### src/rtl/fb_stream_writer.sv
// Packs a valid/ready byte stream into 12-bit {B,G,R} pixels and drives the
// 128x128 frame-buffer write port, optionally accepting bytes only in vblank.
module fb_stream_writer #(
  parameter int unsigned ADDR_BITS   = 7,
  parameter bit          GATE_VBLANK = 1'b1
) (
  input  logic                 clk,
  input  logic                 resetn,
  input  logic [7:0]           s_data,
  input  logic                 s_valid,
  input  logic                 s_sof,
  output logic                 s_ready,
  input  logic                 vblank,
  output logic [ADDR_BITS-1:0] wr_row,
  output logic [ADDR_BITS-1:0] wr_col,
  output logic [11:0]          wr_rgb,
  output logic                 wr_en,
  output logic                 frame_done,
  output logic                 busy
);

  localparam int unsigned BYTE_W = 8;
  localparam int unsigned RGB_W  = 12;
  localparam logic [ADDR_BITS-1:0] ADDR_MAX = '1;

  typedef enum logic [1:0] {
    ST_LO = 2'd0,
    ST_HI = 2'd1,
    ST_WR = 2'd2
  } state_t;

  state_t               state_q, state_d;
  logic [BYTE_W-1:0]    hold_q, hold_d;
  logic [ADDR_BITS-1:0] row_q, row_d;
  logic [ADDR_BITS-1:0] col_q, col_d;
  logic [ADDR_BITS-1:0] wr_row_d, wr_col_d;
  logic [RGB_W-1:0]     wr_rgb_d;
  logic                 wr_en_d, frame_done_d, busy_d;
  logic                 accept;

  // Ready is the only combinational output; forced low while in reset.
  assign s_ready = resetn && (state_q != ST_WR) && (!GATE_VBLANK || vblank);
  assign accept  = s_valid && s_ready;

  // Next-state, address counter and write-port logic.
  always_comb begin
    state_d      = state_q;
    hold_d       = hold_q;
    row_d        = row_q;
    col_d        = col_q;
    wr_row_d     = wr_row;
    wr_col_d     = wr_col;
    wr_rgb_d     = wr_rgb;
    wr_en_d      = 1'b0;
    frame_done_d = 1'b0;

    case (state_q)
      ST_LO: begin
        if (accept) begin
          hold_d  = s_data;
          state_d = ST_HI;
          if (s_sof) begin
            row_d = '0;
            col_d = '0;
          end
        end
      end
      ST_HI: begin
        if (accept) begin
          if (s_sof) begin
            // Restart the frame: this byte replaces the pending low byte.
            hold_d = s_data;
            row_d  = '0;
            col_d  = '0;
          end else begin
            wr_row_d     = row_q;
            wr_col_d     = col_q;
            wr_rgb_d     = {s_data[3:0], hold_q};
            wr_en_d      = 1'b1;
            frame_done_d = (row_q == ADDR_MAX) && (col_q == ADDR_MAX);
            state_d      = ST_WR;
          end
        end
      end
      ST_WR: begin
        state_d = ST_LO;
        col_d   = col_q + ADDR_BITS'(1);
        if (col_q == ADDR_MAX) begin
          row_d = row_q + ADDR_BITS'(1);
        end
      end
      default: begin
        state_d = ST_LO;
      end
    endcase

    busy_d = (state_d != ST_LO) || (row_d != '0) || (col_d != '0);
  end

  always_ff @(posedge clk) begin
    if (!resetn) begin
      state_q    <= ST_LO;
      hold_q     <= '0;
      row_q      <= '0;
      col_q      <= '0;
      wr_row     <= '0;
      wr_col     <= '0;
      wr_rgb     <= '0;
      wr_en      <= 1'b0;
      frame_done <= 1'b0;
      busy       <= 1'b0;
    end else begin
      state_q    <= state_d;
      hold_q     <= hold_d;
      row_q      <= row_d;
      col_q      <= col_d;
      wr_row     <= wr_row_d;
      wr_col     <= wr_col_d;
      wr_rgb     <= wr_rgb_d;
      wr_en      <= wr_en_d;
      frame_done <= frame_done_d;
      busy       <= busy_d;
    end
  end

endmodule
### config.mk
export PLATFORM = ihp-sg13g2
export DESIGN_NAME = fb_stream_writer
export DESIGN_NICKNAME = d
export VERILOG_FILES = /design/src/rtl/fb_stream_writer.sv
export SDC_FILE = /design/constraint.sdc
export NUM_CORES = 1
export LEC_CHECK = 0
export ABC_AREA = 1
export BUFFER_PORTS_ARGS = -buffer_cell sg13g2_buf_1
export CAP_MARGIN = 30
export CORE_ASPECT_RATIO = 1.75
export CORE_MARGIN = 22
export CORE_UTILIZATION = 40
export CTS_BUF_LIST = sg13g2_buf_8
export DETAILED_ROUTE_END_ITERATION = 6
export GPL_ROUTABILITY_DRIVEN = 0
export GPL_TIMING_DRIVEN = 0
export PLACE_DENSITY = 0.63
export SYNTH_ARGS = -nofsm -noshare
export SYNTH_HDL_FRONTEND = slang
export SYNTH_SLANG_ARGS = --single-unit
### constraint.sdc
create_clock -name clk -period 3.5 [get_ports clk]
set_input_delay 0.175 -clock clk [delete_from_list [all_inputs] [get_ports clk]]
set_output_delay 0.175 -clock clk [all_outputs]
set_load 0.02 [all_outputs]
==> results by group, run 1 <==
Floorplan
  – Full die area: between 0.02 and 0.025 mm^2
  – I/O Pins: 43
  – Initial Utilization: 0.404
  – Core footprint: 0.0112 mm^2
  – Die Y: 185 um
  – Die width: 124 um
  – TAP cells: 0
  – Row count: 37

STA
  – Final hold vios: 0
  – Setup tns final: 0 ps
  – Final Critical Period: roughly 1600 ps
  – Max_slew headroom: 0.908
  – Unrepaired setup endpoints after global routing: false
  – Fin crit share: 0.465
  – Final Skew: ~4 ps
  – Max-fanout violation count: 0
  – Max Fclk: 0.615 GHz
  – Slew of the pin with the lowest slew margin: 231 ps
  – Final setup fails: 0
  – Hold slack: between 150 and 200 ps
  – Slew Viols, Final: 0

Synthesis
  – Syn Area/Cell: between 15 and 20 um^2
  – Synth top area share: 0.574
  – Synthesis-stage register bit count: 53
  – Syn Std Cell Area: between 0.004 and 0.005 mm^2
  – Synth top area cells: dfrbpq_1 57%, a21oi_1 8.2%, o21ai_1 6.8%
  – Synth Instances: 283
  – Yosys top cell by area: dfrbpq_1
  – Most frequent cells after synthesis: 53 x dfrbpq_1, 41 x a21oi_1, 35 x inv_1
  – Count leader, synth: dfrbpq_1
  – Seq/Total Area, Yosys: 0.574
  – Synth cell types: 26
  – Dominant synthesized flop cell: dfrbpq_1
  – Synth warnings: 1

Worst setup path
  – Arrival @ worst endpoint: about 1700 ps
  – Critical path required time: around 3600 ps
  – CP endpoint kind: register
  – Startpoint Class: register
  – Crit path kind: register to register
  – R2r setup slk: approximately 1900 ps
  – Crit path max fanout: 8

Detailed routing
  – Drt via density: 5.20
  – DR vias: 2,089
  – Antenna viol nets, final: 0
  – Drt first pass iters: 4
  – Routed Wire Length: about 9.6 mm
  – DR WL Metal4: between 200 and 250 um
  – Initial DRC count: 123
  – Wire length on Metal2: around 6.2 mm
  – WL per Instance: about 24 um
  – Residual DRC: 0
  – Metal3 WL post-DR: about 3.2 mm

Global route
  – GRT Residual Overflow: 0
  – Largest net degree at the start of global routing: 9
  – Metal4 Resource Use GR: 0
  – Number of antenna violations at the first check in global routing: 0
  – Overall fraction of global-route tracks in use: 0.0607
  – First-pass GRT wire length: around 15 mm
  – Number of global-route vias before repair: around 2,100
  – Gr busiest metal: Metal2
  – GR Layer Usage Metal3: 0.0692
  – Global-route Metal2 utilization: 0.191

CTS
  – Cts repair resizes: 0
  – Worst-skew pair later-pin latency: about 180 ps
  – Htree depth: 3
  – Total CTS buffers: 9
  – CTS max path bufs: 2
  – CTS sink cnt: 53
  – Clk pin slew, worst setup/hold paths: about 30 ps
  – Hold_buf cts: 0
  – Post-CTS Setup Bufs: 0
  – CTS tree: done
  – Root Buffer: buf_8

Worst hold path
  – Worst hold path type: input pin to register

Power and ir drop
  – Leakage: 0.370 uW
  – Cell Pwr Density: roughly 220 mW/mm^2
  – Peak VDD IR: between 1 and 1.5 mV

Placement
  – Port bufs: 42
  – Post-DP HPWL: around 7.9 mm

Final layout
  – Area Overhead vs Synth: 22.2%
  – Final Util: 0.493
  – Ratio of cells with drive above 1 in the final layout: 0.0945
  – Post-layout nets: approximately 410
  – ANT cells: 0

Run status
  – Status: completed

Run
  – Max_cap viols: 0
report_power, final:
| group | total, uW | internal [uW] | switching (uW) |
|---|---|---|---|
| sequential | 835 | 831 | 3.33 |
| combinational | 42.3 | 11.9 | 30.3 |
| clock | 344 | 192 | 151 |
stage by stage:
stage | area, um^2 | worst slack [ps] | std cells | power (uW)
2_1_floorplan | 4900 | 2400 | 335 | 868
3_3_place_gp | 5210 | 2100 | 377 | 881
3_5_place_dp | 5300 | 1860 | 390 | 884
4_1_cts | 5530 | 1860 | 402 | 1230
5_1_grt | 5530 | 1700 | 402 | 1250
6_report | 5530 | 1870 | 402 | 1220
placed cells by master, fill, tap and decap left out, drive strengths merged, types with 3 or more instances in the layout:
cell	netlist	routed
buf	13	77
a21oi	42	42
nand2	40	40
nand3	13	13
tiehi	1	53
nor2	28	28
nand2b	3	3
and2	4	4
o21ai	34	34
nor3	6	6
inv	38	41
dfrbpq	53	53
nor2b	4	4
state kept, by name, summed over array words and instances (netlist names):
name / flops
wr_rgb: 12
hold_q: 8
col_q: 7
row_q: 7
wr_col: 7
wr_row: 7
state_q: 2
busy: 1
frame_done: 1
wr_en: 1
metal layers:
metal	vias up	share of wire
Metal1	1144	-
Metal2	907	0.65
Metal3	38	0.33
Metal4	0	0.024
Metal5	-	0
path summary, 6_finish.rpt:
check        depth (start not counted)       start   endpoint
max                                 11  state_q[1]  hold_q[5]
min reg2reg                          2   wr_rgb[3]  wr_rgb[3]
min                                  3   s_data[4]  hold_q[4]
max reg2reg                         11  state_q[1]  hold_q[5]
logic make-up after synthesis:
family,synth area share
AND/OR/NAND/NOR,0.194
flip-flops,0.574
buffers and inverters,0.0745
AO/OA/AOI/OAI,0.156
other,0.00160
critical path, stage by stage (launching register included):
cell and delay (ps):
dfrbpq_1 200, inv_4 40, nor2_2 160, nor3_2 90, nand3_1 60, buf_4 110
buf_1 190, nand2_2 200, buf_2 130, buf_1 150, o21ai_1 120, a21oi_1 50
layout make-up:
| class | count | area (um^2) |
|---|---|---|
| fill | 695 | 5680 |
| sequential | 53 | 2600 |
| multi-input combinational | 178 | 1590 |
| timing repair buffer | 55 | 399 |
| tie | 53 | 385 |
| inverter | 38 | 216 |
| clock buffer | 9 | 212 |
| buffer | 13 | 122 |
| clock inverter | 3 | 16.3 |
Note: power is estimated with default switching activity, not from simulation.
==> inputs of run 2 (changes only) <==
Settings changed: ABC_AREA 1 to 0, PLACE_DENSITY 0.63 to 0.65.
Clock period 3.5 ns to 1.4 ns, I/O delays scaled along.
==> run 2 against run 1 <==
Final area is 7.6% higher. Via count grew 14%. Sequential power up 150%. Core utilization up 2.5 points. Die area is 3.6% higher. Total power grew 150%. Global-route usage decreased by 0.17 points. Count of clock-buffer cells in the layout did not move. Sequential share of layout area shrank 3.2 points. Combinational power rose by 140%. Routed wire length increased by 4.3%. Synthesized cell count up 1.8%. Highest routed layer unchanged.
==> results by group, run 2 <==
Final layout
  – Post-layout nets: 431 (+4.1%)
  – Ratio of cells with drive above 1 in the final layout: 0.103 (+0.00810)
  – ANT cells: 0 (unchanged)
  – Largest reg by FF count: wr_rgb
  – Commonest cells after routing, fill and taps aside: 67 x buf_1, 53 x tiehi, 49 x dfrbpq_1
  – Number of fill cells: 686 (-1.3%)
  – Biggest regs: wr_rgb: 12 flops, hold_q: 8 flops
  – Max reg flops: 12 (unchanged)
  – Fin area: 0.00595 mm^2 (+7.6%)
  – Most common cell after layout, fill and taps aside: buf_1
  – Area Overhead vs Synth: 25.1%

Synthesis
  – Simple-gate share of the synthesized area: 0.273 (+0.0791)
  – Count leader, synth: dfrbpq_1
  – Compound-gate portion of the synthesized area: 0.116 (-0.0396)
  – Seq/Total Area, Yosys: 0.546 (-0.0278)
  – Synth top area cells: dfrbpq_1 55%, a21oi_1 9.0%, nand2b_1 7.6%
  – Dominant synthesized flop cell: dfrbpq_1
  – Synth top area share: 0.546 (-0.0278)
  – Post-synthesis mux area share: 0.0114 (+0.0114)
  – Syn Area/Cell: 16.5 um^2 (+3.3%)
  – Main combinational cell family by area after synthesis: simple AND/OR/NAND/NOR gates
  – Syn Std Cell Area: 0.00476 mm^2 (+5.1%)
  – Synthesis-stage register bit count: 53 (unchanged)
  – Yosys top cell by area: dfrbpq_1
  – XOR/XNOR share of the synthesized area: 0.00915 (+0.00915)
  – Synth Instances: 288 (+1.8%)
  – Synth cell types: 31 (+19%)
  – Synth warnings: 1 (unchanged)
  – Most frequent cells after synthesis: 53 x dfrbpq_1, 47 x a21oi_1, 47 x nand2_1

STA
  – Final setup fails: 0 (unchanged)
  – Max Fclk: 0.754 GHz (+23%)
  – Slew Viols, Final: 0 (unchanged)
  – Max_slew headroom: 0.904 (-0.00389)
  – Final Critical Period: 1330 ps (-301 ps)
  – Fin crit share: 0.947 (+0.482)
  – Final Skew: 4.18 ps (+0.0744 ps)
  – Slew of the pin with the lowest slew margin: 241 ps (+9.75 ps)
  – Max-fanout violation count: 0 (unchanged)
  – Final hold vios: 0 (unchanged)
  – Setup tns final: 0 ps (unchanged)
  – Setup ws final: 74.1 ps (-1800 ps)

Global route
  – First-pass GRT wire length: 15.4 mm (+5.1%)
  – Overall fraction of global-route tracks in use: 0.0591 (-0.00167)
  – Largest net degree at the start of global routing: 9 (unchanged)
  – Number of global-route vias before repair: 2,293 (+7.8%)
  – GRT Residual Overflow: 0 (unchanged)
  – Number of antenna violations at the first check in global routing: 0 (unchanged)

Floorplan
  – TAP cells: 0 (unchanged)
  – Core footprint: 0.0115 mm^2 (+2.4%)
  – Die Y: 188 um (+1.9%)
  – Full die area: 0.0238 mm^2 (+3.6%)
  – Row count: 37 (unchanged)
  – Die width: 126 um (+1.6%)
  – Initial Utilization: 0.414 (+0.0106)
  – I/O Pins: 43 (unchanged)

Run
  – Max_cap viols: 0 (unchanged)

CTS
  – Clk pin slew, worst setup/hold paths: 30 ps (about the same)
  – CTS max path bufs: 2 (unchanged)
  – CTS tree: done
  – Total CTS buffers: 9 (unchanged)
  – CTS sink cnt: 53 (unchanged)
  – Htree depth: 3 (unchanged)
  – Root Buffer: buf_8
  – Hold_buf cts: 0 (unchanged)
  – Worst-skew pair later-pin latency: 180 ps (about the same)

Worst hold path
  – Worst hold path type: input pin to register
  – Hold wc startpoint: s_data[5]

Worst setup path
  – CP endpoint kind: register
  – R2R Path Start: state_q[1]
  – CP delay by family, top: simple AND/OR/NAND/NOR gates
  – CP max-delay cell: a221oi_1
  – Crit. Startpoint: state_q[1]
  – Arrival @ worst endpoint: 1380 ps (-300 ps)
  – Crit path kind: register to register
  – Crit path max fanout: 8 (unchanged)
  – CP max stage delay: 240 ps (+40 ps)
  – Startpoint Class: register
  – Bufs and invs on worst path: 1 (-4)
  – Critical path required time: 1450 ps (-2100 ps)
  – CP Cell Sequence: buf_2 > nor2b_1 > and2_1 > nor2_1 > a221oi_1 > and4_1 > a21oi_1

Detailed routing
  – Drt via density: 5.69 (+9.5%)
  – Routed Wire Length: 10.0 mm (+4.3%)
  – Initial DRC count: 136 (+11%)
  – Antenna viol nets, final: 0 (unchanged)
  – DR vias: 2,385 (+14%)
  – WL per Instance: 23.9 um (about the same)
  – Residual DRC: 0 (unchanged)
  – Drt first pass iters: 4 (unchanged)

Power and ir drop
  – Leakage: 0.364 uW (-1.6%)
  – Peak VDD IR: 3.40 mV (+150%)
  – PnR Total Power: 3020 uW (+150%)
  – Cell Pwr Density: 507 mW/mm^2 (+130%)

Placement
  – Port bufs: 41 (-2.4%)
  – Post-DP HPWL: 7.79 mm (-1.1%)
  – Placed inst area: 0.00556 mm^2 (+4.8%)
  – Pre-CTS setup slack: -153 ps (-2010 ps)

Run status
  – Status: completed
-- run 2: cell types whose count changed after synthesis, moves of 4 or more --
cell / delta
nand2b_1: +38
inv_1: -29
o21ai_1: -26
nand2_1: +14
nand2_2: -7
nand3_1: -7
a21oi_1: +6
nor2_1: -6
nor2_2: -5
nor4_1: +5
buf_1: +4
-- run 2: final timing paths --
kind	to	slack, ps	cells past startpoint
worst min register to register	wr_rgb[0]	290	2
worst max register to register	busy	70	7
worst max-delay path	busy	70	7
worst min-delay path	hold_q[5]	60	3
-- run 2: through the flow --
step | hold slack [ps] | cells | utilization
6_report | 59.1 | 419 | 0.518
5_1_grt | 59.8 | 419 | 0.518
4_1_cts | 48.9 | 416 | 0.510
3_5_place_dp | 245 | 398 | 0.484
3_3_place_gp | 240 | 381 | 0.473
2_1_floorplan | 130 | 340 | -
-- run 2: routing by layer --
layer / part of all wire / wire length (um) / track usage
Metal5: 0 / 0 / 0
Metal4: 0.038 / 384 / 0.00155
Metal3: 0.36 / 3550 / 0.0720
Metal2: 0.61 / 6060 / 0.175
-- run 2: kinds of logic (layout without fill, tap and decap cells) --
logic type / after synthesis / in the layout
and+or+nand+nor: 145 / 145
buffers and inverters: 24 / 103
other: 1 / 53
muxes: 3 / 3
xor gates and xnor gates: 3 / 3
AOI/OAI and AO/OA: 59 / 59
DFF: 53 / 53
-- run 2: layout make-up --
| cell class | instances | area [um^2] | share of cell area |
|---|---|---|---|
| Clock inverter | 3 | 16.3 | 0.00274 |
| Timing Repair Buffer | 69 | 570 | 0.0957 |
| Multi-Input combinational cell | 210 | 2000 | 0.335 |
| Sequential cell | 53 | 2600 | 0.437 |
| Tie cell | 53 | 385 | 0.0646 |
| Buffer | 16 | 136 | 0.0229 |
| Clock buffer | 9 | 212 | 0.0357 |
| Inverter | 6 | 32.7 | 0.00549 |
-- run 2: power breakdown --
| part | switching, uW | internal [uW] |
|---|---|---|
| logic | 68.1 | 31.7 |
| clock network | 371 | 480 |
| registers | 4.65 | 2060 |
| total | 444 | 2580 |
-- run 2: worst reg2reg max path: cells and delay by family, from the launching register on --
family | cells | stage delay [ps]
buf+inv | 1 | 120
compound gates | 2 | 300
flops | 1 | 170
simple gates | 4 | 610
-- run 2: what timing repair did --
item | CTS | global route
resized for setup | 6 | 20
pin swaps | 4 | 5
setup buffers | 7 | 4
setup endpoints to repair | 17 | 33
==> inputs of run 3 (changes only) <==
Settings changed: ABC_AREA 0 to 1.
==> run 3 against run 2 <==
Setup slack worse by 11 ps. Final cell count up 0.48%. Total power grew 1.1%. Global-route usage increased by 0.26 points. Maximum frequency fell by 0.79%. Final area is 3.0% lower. Count of clock-buffer cells in the layout unchanged. Combinational power up 15%. Critical path type unchanged.
==> results by group, run 3 (same netlist as run 1, synthesis figures left out) <==
Run status
  – Status: completed

CTS
  – Worst-skew pair later-pin latency: 180 ps (about the same)
  – Clk pin slew, worst setup/hold paths: 30 ps (about the same)
  – Htree depth: 3 (unchanged)
  – CTS tree: done
  – CTS max path bufs: 2 (unchanged)
  – Total CTS buffers: 9 (unchanged)
  – Hold_buf cts: 0 (unchanged)
  – Root Buffer: buf_8
  – CTS sink cnt: 53 (unchanged)

STA
  – Max-fanout violation count: 0 (unchanged)
  – Slew of the pin with the lowest slew margin: 209 ps (-31.5 ps)
  – Slew Viols, Final: 0 (unchanged)
  – Fin crit share: 0.955 (+0.00751)
  – Final Skew: 3.64 ps (-0.533 ps)
  – Setup ws final: 63.6 ps (-10.5 ps)
  – Max_slew headroom: 0.917 (+0.0126)
  – Final setup fails: 0 (unchanged)
  – Setup tns final: 0 ps (unchanged)
  – Final hold vios: 0 (unchanged)
  – Final Critical Period: 1340 ps (+10.5 ps)
  – Unrepaired setup endpoints after global routing: true
  – Max Fclk: 0.748 GHz (-0.79%)

Worst hold path
  – Hold wc startpoint: s_data[6]
  – Hold path cells: 3 (unchanged)
  – Min-Delay Endpoint: hold_q[6]
  – Worst hold path type: input pin to register

Placement
  – DP Cell Count: 390 (-2.0%)
  – Post-DP HPWL: 7.77 mm (-0.23%)
  – Pre-CTS setup slack: -213 ps (-59.6 ps)
  – Port bufs: 42 (+2.4%)

Global route
  – Number of antenna violations at the first check in global routing: 0 (unchanged)
  – Largest net degree at the start of global routing: 9 (unchanged)
  – Overall fraction of global-route tracks in use: 0.0616 (+0.00256)
  – Number of global-route vias before repair: 2,176 (-5.1%)
  – First-pass GRT wire length: 15.0 mm (-2.4%)
  – GRT Residual Overflow: 0 (unchanged)

Detailed routing
  – Drt first pass iters: 4 (unchanged)
  – Drt via density: 5.29 (-7.0%)
  – Routed Wire Length: 9.81 mm (-1.9%)
  – DR vias: 2,229 (-6.5%)
  – Residual DRC: 0 (unchanged)
  – Initial DRC count: 172 (+26%)
  – Antenna viol nets, final: 0 (unchanged)
  – WL per Instance: 23.3 um (-2.4%)

Floorplan
  – I/O Pins: 43 (unchanged)
  – Core footprint: 0.0112 mm^2 (-2.3%)
  – Row count: 37 (unchanged)
  – Die Y: 185 um (-1.9%)
  – Die width: 124 um (-1.6%)
  – Full die area: 0.0230 mm^2 (-3.5%)
  – TAP cells: 0 (unchanged)
  – Initial Utilization: 0.404 (-0.0106)

Worst setup path
  – FF-to-FF End: busy
  – Startpoint Class: register
  – Worst r2r path cells: 14 (+7)
  – Critical path required time: 1460 ps (about the same)
  – CP endpoint kind: register
  – Crit path kind: register to register
  – R2R Path Start: state_q[1]
  – R2r setup slk: 60 ps (about the same)
  – Arrival @ worst endpoint: 1400 ps (+20 ps)
  – Crit path max fanout: 8 (unchanged)

Final layout
  – Area of the multi-input gates: 0.00163 mm^2 (-19%)
  – Largest reg by FF count: wr_rgb
  – ANT cells: 0 (unchanged)
  – Non-filler cells, final: 421 (+0.48%)
  – Ratio of cells with drive above 1 in the final layout: 0.157 (+0.0541)
  – Biggest regs: wr_rgb: 12 flops, hold_q: 8 flops
  – Most common cell after layout, fill and taps aside: buf_1
  – Sequential cell area: 0.00261 mm^2 (+0.21%)
  – Final Util: 0.515 (-0.00360)
  – Area Overhead vs Synth: 27.5%
  – Post-layout nets: 433 (+0.46%)
  – Max reg flops: 12 (unchanged)
  – Commonest cells after routing, fill and taps aside: 70 x buf_1, 53 x tiehi, 46 x dfrbpq_1
  – Number of fill cells: 677 (-1.3%)

Power and ir drop
  – PnR Total Power: 3050 uW (+1.1%)
  – Leakage: 0.360 uW (-1.2%)
  – Cell Pwr Density: 529 mW/mm^2 (+4.3%)
  – Peak VDD IR: 3.77 mV (+11%)

Run
  – Max_cap viols: 0 (unchanged)
## run 3: how the worst max path moves through the flow
stage                     depth (start not counted)   endpoint  slack [ps]  startpoint
after detailed placement                         10  hold_q[5]        -210  state_q[0]
final                                            14       busy          60  state_q[1]
after CTS                                        12       busy           5  state_q[1]
after floorplan                                  12       busy         300  state_q[0]
after global placement                           11       busy          10  state_q[1]
after global routing                             14       busy         -30  state_q[1]
## run 3: worst max-delay path, stage by stage (launching register included)
cell and delay, ps:
dfrbpq_2 190, inv_4 40, nor2_2 60, nor3_2 110
nand3_1 120, buf_4 100, buf_8 80, nand2_2 60
nor2_1 50, nor2b_2 60, nand2_2 60, nor2_2 50
nand3_1 120, nor2_2 80, nor2b_1 40
## run 3: layer usage
layer / global-route usage / wire length, um
Metal5: 0 / 0
Metal2: 0.193 / 6210
Metal3: 0.0710 / 3260
Metal4: 0 / 339
## run 3: through the flow
step           hold WS [ps]  area [um^2]
2_1_floorplan           169         4900
4_1_cts                46.7         5590
3_3_place_gp            239         5210
6_report               56.8         5770
5_1_grt                44.4         5770
3_5_place_dp            240         5300
## run 3: power breakdown
group          switching [uW]  total [uW]  internal, uW
Sequential               7.97        2090          2080
Clock                     371         851           480
Combinational            79.9         115          35.2
Total                     459        3050          2590
## run 3: timing repair
action,CTS,global route
setup buffers,5,14
setup endpoints to repair,26,19
pin swaps,4,14
resized for setup,7,24
## run 3: layout make-up
class,count,area share
Sequential cell,53,0.452
Multi-Input combinational cell,178,0.282
Timing Repair Buffer,74,0.101
Tie cell,53,0.0666
Inverter,38,0.0380
Clock buffer,9,0.0368
Buffer,13,0.0211
Clock inverter,3,0.00283
